## src/rtl/therm_count_decoder.sv

```systemverilog
// Recovers a 0..WIDTH level from thermometer-coded slide switches: synchronise, debounce, validate, commit.
// Optional build macro THERM_POPCOUNT_FALLBACK_EN: invalid patterns commit a saturated popcount instead of holding count.
module therm_count_decoder #(
    parameter int WIDTH           = 16,
    parameter int CNT_W           = 6,
    parameter int DEBOUNCE_CYCLES = 1000000
) (
    input  logic             basys_clk,
    input  logic             reset,
    input  logic [WIDTH-1:0] sw,
    output logic [CNT_W-1:0] count,
    output logic             count_valid,
    output logic             code_err,
    output logic             busy
);

    localparam int DB_W = (DEBOUNCE_CYCLES > 1) ? $clog2(DEBOUNCE_CYCLES) : 1;
    localparam logic [DB_W-1:0] DB_LAST = DB_W'(DEBOUNCE_CYCLES - 1);

    typedef enum logic [1:0] {
        ST_IDLE   = 2'd0,
        ST_SETTLE = 2'd1,
        ST_COMMIT = 2'd2
    } state_t;

    function automatic logic [CNT_W-1:0] popcount(input logic [WIDTH-1:0] v);
        logic [CNT_W-1:0] acc;
        acc = '0;
        for (int i = 0; i < WIDTH; i++) begin
            acc = acc + CNT_W'(v[i]);
        end
        return acc;
    endfunction

    // A thermometer code is 2^k-1, so adding one clears every set bit (all-ones wraps to zero).
    function automatic logic is_therm(input logic [WIDTH-1:0] v);
        logic [WIDTH-1:0] inc;
        inc = v + WIDTH'(1);
        return ((inc & v) == '0);
    endfunction

    function automatic logic [CNT_W-1:0] sat_count(input logic [CNT_W-1:0] c);
        logic [CNT_W-1:0] res;
        if (c > CNT_W'(WIDTH)) begin
            res = CNT_W'(WIDTH);
        end else begin
            res = c;
        end
        return res;
    endfunction

    logic [WIDTH-1:0] sync1_q, sync2_q;
    logic [WIDTH-1:0] sw_s;
    logic [WIDTH-1:0] cand_q, cand_d;
    logic [WIDTH-1:0] committed_q, committed_d;
    logic [DB_W-1:0]  db_cnt_q, db_cnt_d;
    logic [CNT_W-1:0] count_q, count_d;
    logic             count_valid_q, count_valid_d;
    logic             code_err_q, code_err_d;
    logic             busy_q, busy_d;
    state_t           state_q, state_d;

    assign sw_s = sync2_q;

    // Two-flop synchroniser for the asynchronous switch inputs.
    always_ff @(posedge basys_clk or posedge reset) begin
        if (reset) begin
            sync1_q <= '0;
            sync2_q <= '0;
        end else begin
            sync1_q <= sw;
            sync2_q <= sync1_q;
        end
    end

    // State, debounce datapath and registered outputs.
    always_ff @(posedge basys_clk or posedge reset) begin
        if (reset) begin
            state_q       <= ST_IDLE;
            cand_q        <= '0;
            committed_q   <= '0;
            db_cnt_q      <= '0;
            count_q       <= '0;
            count_valid_q <= 1'b0;
            code_err_q    <= 1'b0;
            busy_q        <= 1'b0;
        end else begin
            state_q       <= state_d;
            cand_q        <= cand_d;
            committed_q   <= committed_d;
            db_cnt_q      <= db_cnt_d;
            count_q       <= count_d;
            count_valid_q <= count_valid_d;
            code_err_q    <= code_err_d;
            busy_q        <= busy_d;
        end
    end

    // Next-state and commit logic.
    always_comb begin
        state_d       = state_q;
        cand_d        = cand_q;
        committed_d   = committed_q;
        db_cnt_d      = db_cnt_q;
        count_d       = count_q;
        code_err_d    = code_err_q;
        count_valid_d = 1'b0;
        case (state_q)
            ST_IDLE: begin
                if (sw_s != committed_q) begin
                    cand_d   = sw_s;
                    db_cnt_d = '0;
                    state_d  = ST_SETTLE;
                end else begin
                    state_d = ST_IDLE;
                end
            end
            ST_SETTLE: begin
                // A return to the committed value still settles and commits (pulse, same count).
                if (sw_s != cand_q) begin
                    cand_d   = sw_s;
                    db_cnt_d = '0;
                end else if (db_cnt_q == DB_LAST) begin
                    state_d = ST_COMMIT;
                end else begin
                    db_cnt_d = db_cnt_q + DB_W'(1);
                end
            end
            ST_COMMIT: begin
                committed_d   = cand_q;
                count_valid_d = 1'b1;
                if (is_therm(cand_q)) begin
                    count_d    = popcount(cand_q);
                    code_err_d = 1'b0;
                end else begin
`ifdef THERM_POPCOUNT_FALLBACK_EN
                    count_d    = sat_count(popcount(cand_q));
`else
                    count_d    = count_q;
`endif
                    code_err_d = 1'b1;
                end
                state_d = ST_IDLE;
            end
            default: begin
                state_d = ST_IDLE;
            end
        endcase
        busy_d = (state_d != ST_IDLE);
    end

`ifndef THERM_POPCOUNT_FALLBACK_EN
    logic unused_sat_s;
    assign unused_sat_s = ^sat_count(count_q);
`endif

    assign count       = count_q;
    assign count_valid = count_valid_q;
    assign code_err    = code_err_q;
    assign busy        = busy_q;

endmodule

```

## config.mk

```make
export PLATFORM = ihp-sg13g2
export DESIGN_NAME = therm_count_decoder
export DESIGN_NICKNAME = d
export VERILOG_FILES = /design/src/rtl/therm_count_decoder.sv
export SDC_FILE = /design/constraint.sdc
export NUM_CORES = 1
export LEC_CHECK = 0
export BUFFER_PORTS_ARGS = -buffer_cell sg13g2_buf_2
export CAP_MARGIN = 20
export CELL_PAD_IN_SITES_DETAIL_PLACEMENT = 1
export CELL_PAD_IN_SITES_GLOBAL_PLACEMENT = 2
export CORE_MARGIN = 17
export CORE_UTILIZATION = 47
export CTS_BUF_LIST = sg13g2_buf_4
export DETAILED_ROUTE_END_ITERATION = 7
export PLACE_DENSITY_LB_ADDON = 0.1
export SLEW_MARGIN = 40
export SYNTH_ARGS = -nofsm -noshare
export SYNTH_HDL_FRONTEND = slang
export SYNTH_SLANG_ARGS = --single-unit
```

## constraint.sdc

```tcl
create_clock -name basys_clk -period 7.5 [get_ports basys_clk]
set_input_delay 2.25 -clock basys_clk [delete_from_list [all_inputs] [get_ports basys_clk]]
set_output_delay 2.25 -clock basys_clk [all_outputs]
set_load 0.02 [all_outputs]
```

**Yosys cells after proc, flatten, opt, wreduce, memory -nomap -nowiden**

Index checks and enable logic that the tools add are counted.
W data, S select, Z words.

- Muxes and demuxes: 13
- Reductions and logical operators: 7
- $add $sub $neg: 17
- Equal/unequal tests: 8
- Bitwise operators: 1

Operator list:

| kind | number |
|---|---|
| $add A6 B1 Y6 | 10 |
| $mux W20 | 3 |
| $pmux W20 S2 | 1 |
| $mux W16 | 2 |
| $ne A16 B16 Y1 | 2 |
| $pmux W16 S2 | 1 |
| $add A20 B1 Y20 const B | 1 |
| $eq A20 B20 Y1 const B | 1 |
| $add A16 B1 Y16 const B | 1 |
| $and A16 B16 Y16 | 1 |
| $logic_not A16 Y1 | 1 |
| $add A5 B1 Y6 | 1 |
| $reduce_and A3 Y1 | 2 |
| $add A4 B1 Y5 | 1 |
| $add A3 B1 Y4 | 1 |
| $mux W2 | 2 |
| $ne A2 B2 Y1 const B | 2 |
| $pmux W2 S2 | 1 |
| $reduce_bool A2 Y1 | 2 |
| $add A2 B1 Y3 | 1 |
| $mux W1 | 3 |
| $ne A3 B3 Y1 const B | 1 |
| $add A1 B1 Y2 | 1 |
| $eq A2 B1 Y1 const B | 1 |
| other kinds (3) | 3 |

- Logic and storage cells: 56
- Output and inout bits: 9
- Register bits: 95
- Input port bits: 18

**Depth between registers and ports, before layout**

Gate-level depths: netlist (run 1).

- Depth in word-level cells: 15
- Gate-level depth with buffers: 13
- Depth with buffers taken out: 9

**Least setup slack after synthesis (run 1)**

No wires, ideal clock.

- Path kind: register to output
- Start: reg code_err_q, in the netlist code_err
- End: out code_err
- Data required time: 5250 ps
- Stages on the path, launching flop included: 1
- Arrival: 213 ps
- Buffers on the path: 0
- Slack: 5037 ps
- Path through: dfrbpq_1

RTL lines:

| element | line | source |
|---|---|---|
| from (decl) | 59 | `logic code_err_q, code_err_d;` |
| from (signal assigned) | 94 | `code_err_q <= code_err_d;` |
| to (decl) | 13 | `output logic code_err,` |

No word-level cell between the ends.

==> results of run 1 <==
## worst max-delay path: cells and delay by family
family	cells	cell delay [ns]
buffers and inverters	7	1.24
## worst paths after layout
| kind | start | end | cells after the start |
|---|---|---|---|
| max in group basys_clk | count[2] | count[2] | 1 |
| worst min-delay path | sync1_q[12] | sw_s[12] | 0 |
| worst min register to register | sync1_q[12] | sw_s[12] | 0 |
| worst max-delay path | reset | count[4] | 7 |
| worst max register to register | cand_q[9] | cand_q[5] | 8 |
| min in group asynchronous | reset | sync1_q[7] | 2 |
## registers in the layout (all words and copies together) (netlist names)
register	count
count_valid	1
state_q	2
sync1_q	16
db_cnt_q	20
count	5
busy	1
committed_q	16
sw_s	16
code_err	1
cand_q	16
## cell usage in the layout, fill, tap and decap left out, drive strengths merged, types with 4 or more instances in the layout
| cell | Yosys | final |
|---|---|---|
| and3 | 4 | 4 |
| a21o | 11 | 11 |
| or2 | 4 | 4 |
| mux2 | 34 | 34 |
| xnor2 | 42 | 42 |
| nand4 | 12 | 12 |
| nand3 | 15 | 15 |
| xor2 | 9 | 9 |
| nand2b | 4 | 4 |
| nor2b | 4 | 4 |
| nor4 | 6 | 6 |
| dfrbpq | 94 | 94 |
| nor2 | 25 | 25 |
| inv | 15 | 17 |
| and2 | 10 | 10 |
| buf | 34 | 71 |
| nor3 | 13 | 13 |
| a21oi | 13 | 13 |
| o21ai | 47 | 47 |
| and4 | 6 | 6 |
| nand2 | 28 | 28 |
| a22oi | 4 | 4 |
## layout make-up
class,count,area share
clock buffer,17,0.0282
clock inverter,2,0.00124
inverter,15,0.00932
multi-input combinational,297,0.385
sequential,94,0.526
tie,1,0.000828
timing repair buffer,54,0.0499
## per-layer routing
metal   part of all wire  track usage  vias to the layer above
Metal1                 -            -                     1651
Metal2              0.53        0.175                     1456
Metal3              0.45        0.111                       40
Metal4             0.020     0.000160                        2
Metal5            0.0012            0                        -
## through the flow
step	hold WS, ns	setup WS [ns]	util
5_1_grt	0.197	4.01	0.495
6_report	0.190	4.13	0.495
2_1_floorplan	0.184	3.42	-
4_1_cts	0.196	4.10	0.495
3_5_place_dp	0.185	3.78	0.480
3_3_place_gp	0.184	3.82	0.480
## kinds of logic after synthesis
| family | count (synthesis) | synth area share |
|---|---|---|
| AOI/OAI and AO/OA | 76 | 0.0877 |
| xor gates and xnor gates | 51 | 0.0869 |
| buffers and inverters | 49 | 0.0628 |
| DFF | 94 | 0.540 |
| muxes | 34 | 0.0730 |
| other | 1 | 0.000852 |
| and+or+nand+nor | 136 | 0.148 |
## power by group
| group | internal, W | switching, W | total, W |
|---|---|---|---|
| combinational | 0.0000330 | 0.0000423 | 0.0000754 |
| clock | 0.0000836 | 0.000108 | 0.000192 |
| sequential | 0.000677 | 0.00000930 | 0.000687 |
## synthesized netlist by cell type
cell type and n:
dfrbpq_1 94, o21ai_1 47, xnor2_1 42, mux2_1 31, nand2_1 28, nor2_1 24, buf_1 15, inv_1 15
nand3_1 15, a21oi_1 12, nand4_1 12, nor3_1 12, a21o_1 11, and2_1 10, xor2_1 9, buf_2 7
and4_1 6, buf_4 5, buf_8 5, nor4_1 5, a22oi_1 4, and3_1 4, nand2b_1 4, mux2_2 3
nor2b_1 3, or2_1 3, or3_1 3, buf_16 2, nand3b_1 2, a21oi_2 1, a221oi_1 1, nor2_2 1
nor2b_2 1, nor3_2 1, nor4_2 1, or2_2 1, tielo 1
==> results_dict.tcl, run 1 <==
set metrics [dict create \
    status "finished with violations" \
    timing.final.hold_violations 0 \
    synth_area_um2 8520 \
    grt_pass1_wl_mm 22.7 \
    grtUsageTotal 0.0697 \
    violations "max-fanout violations" \
    wl_per_cell_um 28.6 \
    synth_nets 459 \
    clockBufferDepth 2 \
    metal2_length_mm 7.33 \
    place_inst 461 \
    die_area_um2 28400 \
    diodes 0 \
    fin_crit_ns 3.37 \
    cts_resized 0 \
    die_x_um 169 \
    port_buffers 25 \
    reg2reg_slack_ns 5.15 \
    ys_ff_latch 94 \
    syn2layout_area_growth_pct 2.83 \
    avgViaCountPerCell 6.56 \
    wl_mm 13.7 \
    maxCapViolations 0 \
    seq_area_frac_synth 0.540 \
    drt_iter0_drc 112 \
    cp_slowest_stage_delay_ns 0.26 \
    cpMaxStageDelayCell "buf_1" \
    clock.fmax_mhz 297 \
    core_um2 17700 \
    rsz0062_at_grt "no" \
    cts_tree "built" \
    grt_start_max_net_pins 17 \
    critPathMaxFanout 8 \
    power_density_nw_per_um2 109 \
    dieHeight_um 169 \
    leakage_nw 563 \
    cp.required_ns 7.61 \
    antenna_found_initial 0 \
    start_util 0.481 \
    cpMostUsedCell "buf_1" \
    num_vias 3149 \
    synth_area_leaders "dfrbpq_1, xnor2_1, mux2_1" \
    ios 27 \
    cp-start-kind "primary input" \
    final_cells 480 \
    layout.area.seq_um2 4600 \
    cts-buffers-inserted 17 \
    grt.overflow.total 0 \
    clk_latency_ns 0.29 \
    yosysWarnings 1 \
    crit_path_cell_trace "buf_2, inv_1, buf_1, buf_1, buf_1, buf_1, buf_1" \
    setup_viol 0 \
    crit_arrival_ns 3.47 \
    ant_nets 0 \
    hpwlAfterDp_mm 10.4 \
    cts_setup_buffers 0 \
    dr_wl_metal4_um 272 \
    finalInstanceArea_um2 8760 \
    drv_fanout 1 \
    root_buffer "buf_4" \
    fp-row-count 35 \
    wl_metal3_mm 6.12 \
    syn_inst 441 \
    synth_area_leader_cell "dfrbpq_1" \
    fin_skew_ns 0.0104 \
    avgSynthCellArea_um2 19.3 \
    slew_headroom 0.816 \
    p_total_w 0.000954 \
    end_kind "async pin" \
    place_congestion 0.465 \
    max-vdd-ir-drop_mv 1.40 \
    fillers 1138 \
    placed_area_um2 8500 \
    drc 0 \
    layout-drive-gt1-share 0.106 \
    multiInputGateArea_um2 3370 \
    postCtsHoldBufs 0 \
    drv_slew 0 \
    clkTransAtPathRegs_ns 0.05 \
    yosys.area.top_type_share 0.540 \
    fin_setup_tns_ns 0 \
    grt_pass1_vias 3501 \
    cts_max_level 4 \
    synth_cell_types 37 \
    worstSetupPathType "primary input to async pin" \
    worstMarginPinSlew_ns 0.462 \
    nets 498 \
    cts_sinks 94 \
    period_share 0.449 \
    n_tap_cell 0 \
    hold_path_class "flip-flop to flip-flop" \
    dr.pass1.iters 4 \
]
No activity file was read; power rests on OpenSTA's default activity.
==> run 2, diff against run 1 <==
--- a/config.mk
+++ b/config.mk
@@ -10,7 +10,7 @@
 export CELL_PAD_IN_SITES_DETAIL_PLACEMENT = 1
 export CELL_PAD_IN_SITES_GLOBAL_PLACEMENT = 2
 export CORE_MARGIN = 17
-export CORE_UTILIZATION = 47
+export CORE_UTILIZATION = 44
 export CTS_BUF_LIST = sg13g2_buf_4
 export DETAILED_ROUTE_END_ITERATION = 7
 export PLACE_DENSITY_LB_ADDON = 0.1
==> constraint.sdc (replaced) <==
create_clock -name basys_clk -period 3.4 [get_ports basys_clk]
set_input_delay 1.02 -clock basys_clk [delete_from_list [all_inputs] [get_ports basys_clk]]
set_output_delay 1.02 -clock basys_clk [all_outputs]
set_load 0.02 [all_outputs]
==> results_dict.tcl, run 2 (synthesis results as in run 1) <==
set metrics [dict create \
    start_util 0.451 \
    power_density_nw_per_um2 239 \
    clkTransAtPathRegs_ns 0.05 \
    power_frac_comb 0.078 \
    reg2reg_slack_ns 1.38 \
    end_kind "flip-flop" \
    cts_max_level 4 \
    p_sw_w 0.000345 \
    largest_reg_flops 20 \
    critical_path.startpoint "cand_q[5]" \
    reg2regPathDepth 9 \
    hpwlAfterDp_mm 10.3 \
    wl_mm 13.7 \
    cp-start-kind "flip-flop" \
    cts_tree "built" \
    r2r-end "count[2]" \
    fin_crit_ns 2.02 \
    dr.pass1.iters 4 \
    worstSetupPathType "flip-flop to flip-flop" \
    antenna_found_initial 0 \
    avgViaCountPerCell 6.46 \
    root_buffer "buf_4" \
    swShare 0.164 \
    syn2layout_area_growth_pct 2.92 \
    crit_arrival_ns 2.19 \
    clock.fmax_mhz 496 \
    layout.area.seq_um2 4600 \
    drv_fanout 1 \
    hold_slack_ns 0.196 \
    cts_setup_buffers 0 \
    reg2reg_from "cand_q[5]" \
    nets 499 \
    grt.overflow.total 0 \
    final_cell_mix "dfrbpq_1, o21ai_1, xnor2_1, mux2_1, buf_1" \
    grt_pass1_wl_mm 22.9 \
    core_um2 18900 \
    timing.final.hold_violations 0 \
    postCtsHoldBufs 0 \
    setup_viol 0 \
    violations "max-fanout violations" \
    worstHoldEndpoint "sw_s[4]" \
    period_share 0.593 \
    clockPowerShare 0.200 \
    hold_path_depth 0 \
    rsz0062_at_grt "no" \
    hold_path_class "flip-flop to flip-flop" \
    maxCapViolations 0 \
    critPathMaxFanout 7 \
    fp-row-count 36 \
    ios 27 \
    status "finished with violations" \
    fin_setup_tns_ns 0 \
    layout_commonest_cell "dfrbpq_1" \
    drc 0 \
    p_total_w 0.00210 \
    port_buffers 25 \
    max-vdd-ir-drop_mv 2.95 \
    grt_pass1_vias 3498 \
    pwr-share-seq 0.722 \
    min_from "sync1_q[4]" \
    ant_nets 0 \
    intPower_w 0.00175 \
    n_tap_cell 0 \
    die_area_um2 30000 \
    clockBufferDepth 2 \
    die_x_um 173 \
    wl_per_cell_um 28.4 \
    cts_sinks 94 \
    fin_skew_ns 0.00915 \
    cp.required_ns 3.58 \
    slew_headroom 0.836 \
    grt_start_max_net_pins 17 \
    largest-register "db_cnt_q" \
    drt_iter0_drc 109 \
    grtUsageTotal 0.0657 \
    leakage_nw 631 \
    cts-buffers-inserted 17 \
    diodes 0 \
    cts_resized 0 \
    dieHeight_um 173 \
    place_congestion 0.462 \
    num_vias 3107 \
    multiInputGateArea_um2 3370 \
    layout-drive-gt1-share 0.106 \
    worstMarginPinSlew_ns 0.410 \
    drv_slew 0 \
    fillers 1250 \
    clk_latency_ns 0.29 \
]
run 2: cell count changes in the layout (fill, tap and decap cells not counted):
cell / before / now
buf_1: 29 / 30
run 2: power by group through the flow:
stage                     sequential (W)  combinational, W  clock [W]
after floorplan                  0.00153          0.000152          0
after global placement           0.00153          0.000160          0
after detailed placement         0.00153          0.000163          0
after CTS                        0.00151          0.000164   0.000439
after global routing             0.00152          0.000184   0.000475
final                            0.00151          0.000163   0.000420
run 2: worst max-delay path by stage:
stage	end	slack, ns	cells after the start
finish	count[2]	1.38	9
detailed placement	db_cnt_q[19]	1.24	5
CTS	db_cnt_q[19]	1.35	9
global placement	db_cnt_q[15]	1.30	5
floorplan	busy	0.55	1
global route	db_cnt_q[19]	1.12	9
run 2: final cells by class:
| class | instances | share of cell area |
|---|---|---|
| multi-input combinational | 297 | 0.385 |
| sequential | 94 | 0.525 |
| clock buffer | 17 | 0.0281 |
| inverter | 15 | 0.00931 |
| timing repair buffer | 55 | 0.0507 |
| tie | 1 | 0.000828 |
| clock inverter | 2 | 0.00124 |
run 2: per-layer routing:
layer   wire length [um]  GRT usage  share of wire
Metal2              7360      0.164           0.54
Metal3              6240      0.106           0.46
Metal4                72          0         0.0053
Metal5                 0          0              0
run 2: worst max-delay path, stage by stage (launching register included):
cell      delay [ns]
dfrbpq_1        0.30
xnor2_1         0.15
xnor2_1         0.26
xnor2_1         0.26
xnor2_1         0.15
xnor2_1         0.19
nor3_1          0.20
nor2_2          0.10
a221oi_1        0.18
or3_1           0.12
run 2: stage by stage:
stage               worst slack [ns]  cell area, um2  std cells   util
floorplan                      0.551            8520        441      -
detailed placement              1.24            8510        462  0.451
finish                          1.38            8770        481  0.465
CTS                             1.35            8770        481  0.465
global route                    1.12            8770        481  0.465
global placement                1.30            8510        462  0.451
==> run 3, diff against run 2 <==
==> constraint.sdc (replaced) <==
create_clock -name basys_clk -period 1.9 [get_ports basys_clk]
set_input_delay 0.57 -clock basys_clk [delete_from_list [all_inputs] [get_ports basys_clk]]
set_output_delay 0.57 -clock basys_clk [all_outputs]
set_load 0.02 [all_outputs]
==> results_dict.tcl, run 3 (synthesis results as in run 1) <==
set metrics [dict create \
    r2r-end "count[3]" \
    nets 544 \
    crit_path_cell_trace "o21ai_1, a22oi_1, o21ai_1, a22oi_1, o21ai_1, buf_1, nand3_1, nand3b_1, buf_1, a21oi_2, nor4_2" \
    max-vdd-ir-drop_mv 3.24 \
    clockBufferDepth 2 \
    hold_path_class "flip-flop to flip-flop" \
    cts_max_level 4 \
    drc 0 \
    leakage_nw 603 \
    setup_viol 0 \
    cts_sinks 94 \
    worst_slack_ns 0.138 \
    reg2reg_from "cand_q[9]" \
    start_util 0.451 \
    cpMostUsedCell "o21ai_1" \
    finalInstanceArea_um2 9170 \
    fin_crit_ns 1.76 \
    period_share 0.927 \
    drt_iter0_drc 133 \
    placed_area_um2 8720 \
    final_cells 526 \
    clk_latency_ns 0.29 \
    timing.final.hold_violations 0 \
    diodes 0 \
    wl_per_cell_um 27.8 \
    layout_commonest_cell "dfrbpq_1" \
    fp-row-count 36 \
    n_tap_cell 0 \
    die_area_um2 30000 \
    num_vias 3293 \
    grt_start_max_net_pins 17 \
    end_kind "flip-flop" \
    reg2reg_slack_ns 0.14 \
    cp.required_ns 2.06 \
    final_util 0.486 \
    syn2layout_area_growth_pct 7.58 \
    hold_path_depth 0 \
    postCtsHoldBufs 0 \
    hpwlAfterDp_mm 11.0 \
    dieHeight_um 173 \
    cp_slowest_stage_delay_ns 0.21 \
    cpMaxStageDelayCell "dfrbpq_2" \
    ios 27 \
    reg2regPathDepth 11 \
    violations "max-fanout violations" \
    root_buffer "buf_4" \
    port_buffers 25 \
    critPathMaxFanout 6 \
    ant_nets 0 \
    dr.pass1.iters 4 \
    cts-buffers-inserted 17 \
    crit_arrival_ns 1.92 \
    status "finished with violations" \
    drv_fanout 1 \
    fin_setup_tns_ns 0 \
    clock.fmax_mhz 567 \
    wl_mm 14.6 \
    place_congestion 0.465 \
    grtUsageTotal 0.0674 \
    cts_tree "built" \
    place_inst 486 \
    core_um2 18900 \
    fin_skew_ns 0.00932 \
    grt_pass1_wl_mm 23.3 \
    preCtsSetupSlack_ns 0.0933 \
    worstSetupPathType "flip-flop to flip-flop" \
    metal2_length_mm 7.79 \
    slew_headroom 0.885 \
    antenna_found_initial 0 \
    largest-register "db_cnt_q" \
    drv_slew 0 \
    maxCapViolations 0 \
    largest_reg_flops 20 \
    grt.overflow.total 0 \
    final_cell_mix "dfrbpq_1, buf_1, o21ai_1, xnor2_1, buf_2" \
    worstMarginPinSlew_ns 0.288 \
    cp-start-kind "flip-flop" \
    power_density_nw_per_um2 415 \
    layout-drive-gt1-share 0.143 \
    worstHoldEndpoint "sw_s[7]" \
    avgViaCountPerCell 6.26 \
    wl_metal3_mm 6.66 \
    dr_wl_metal4_um 183 \
    min_from "sync1_q[7]" \
    grt_pass1_vias 3554 \
    die_x_um 173 \
    clkTransAtPathRegs_ns 0.05 \
]
-- run 3: cell types whose count changed in the layout (fill, tap and decap cells not counted), sizes merged --
cell / delta
buf: +45
-- run 3: power by group --
| part | switching [W] | total [W] | internal (W) |
|---|---|---|---|
| Combinational | 0.000186 | 0.000338 | 0.000152 |
| Clock | 0.000432 | 0.000762 | 0.000330 |
| Sequential | 0.0000290 | 0.00271 | 0.00268 |
| Total | 0.000646 | 0.00381 | 0.00316 |
-- run 3: per-stage QoR --
| stage | hold WS [ns] | power [W] |
|---|---|---|
| after detailed placement | 0.185 | 0.00305 |
| after global placement | 0.184 | 0.00304 |
| after floorplan | 0.184 | 0.00300 |
| final | 0.195 | 0.00381 |
| after global routing | 0.194 | 0.00394 |
| after CTS | 0.196 | 0.00381 |
-- run 3: metal layers --
metal	vias up	part of all wire	track usage
Metal1	1747	-	-
Metal2	1517	0.53	0.164
Metal3	29	0.45	0.111
Metal5	-	0	0
Metal4	0	0.013	0.00105
-- run 3: worst max-delay path by stage --
| stage | from | end | slack (ns) |
|---|---|---|---|
| after floorplan | cand_q[5] | count[2] | 0.20 |
| after global routing | cand_q[7] | count[2] | -0.02 |
| after detailed placement | cand_q[11] | count[2] | 0.09 |
| after CTS | cand_q[11] | count[2] | 0.07 |
| final | cand_q[9] | count[3] | 0.14 |
| after global placement | cand_q[11] | cand_q[6] | 0.16 |
-- run 3: repair_timing --
item | 4_1_cts | 5_1_grt
setup buffers | 0 | 21
setup endpoints to repair | 0 | 6
resized for setup | 0 | 13
-- run 3: layout make-up --
type                    instances  area (um2)
fillers                      1258        9710
multi-input cells             297        3380
inverters                      15        83.5
flip-flops and latches         94        4620
clock buffers                  17         247
tie cells                       1        7.26
repair buffers                100         815
clock inverters                 2        10.9
-- run 3: critical path, delay by kind of cell, from the launching register on --
family,cells,cell delay [ns]
compound gates,6,0.88
simple gates,3,0.32
buf+inv,2,0.21
flops,1,0.21
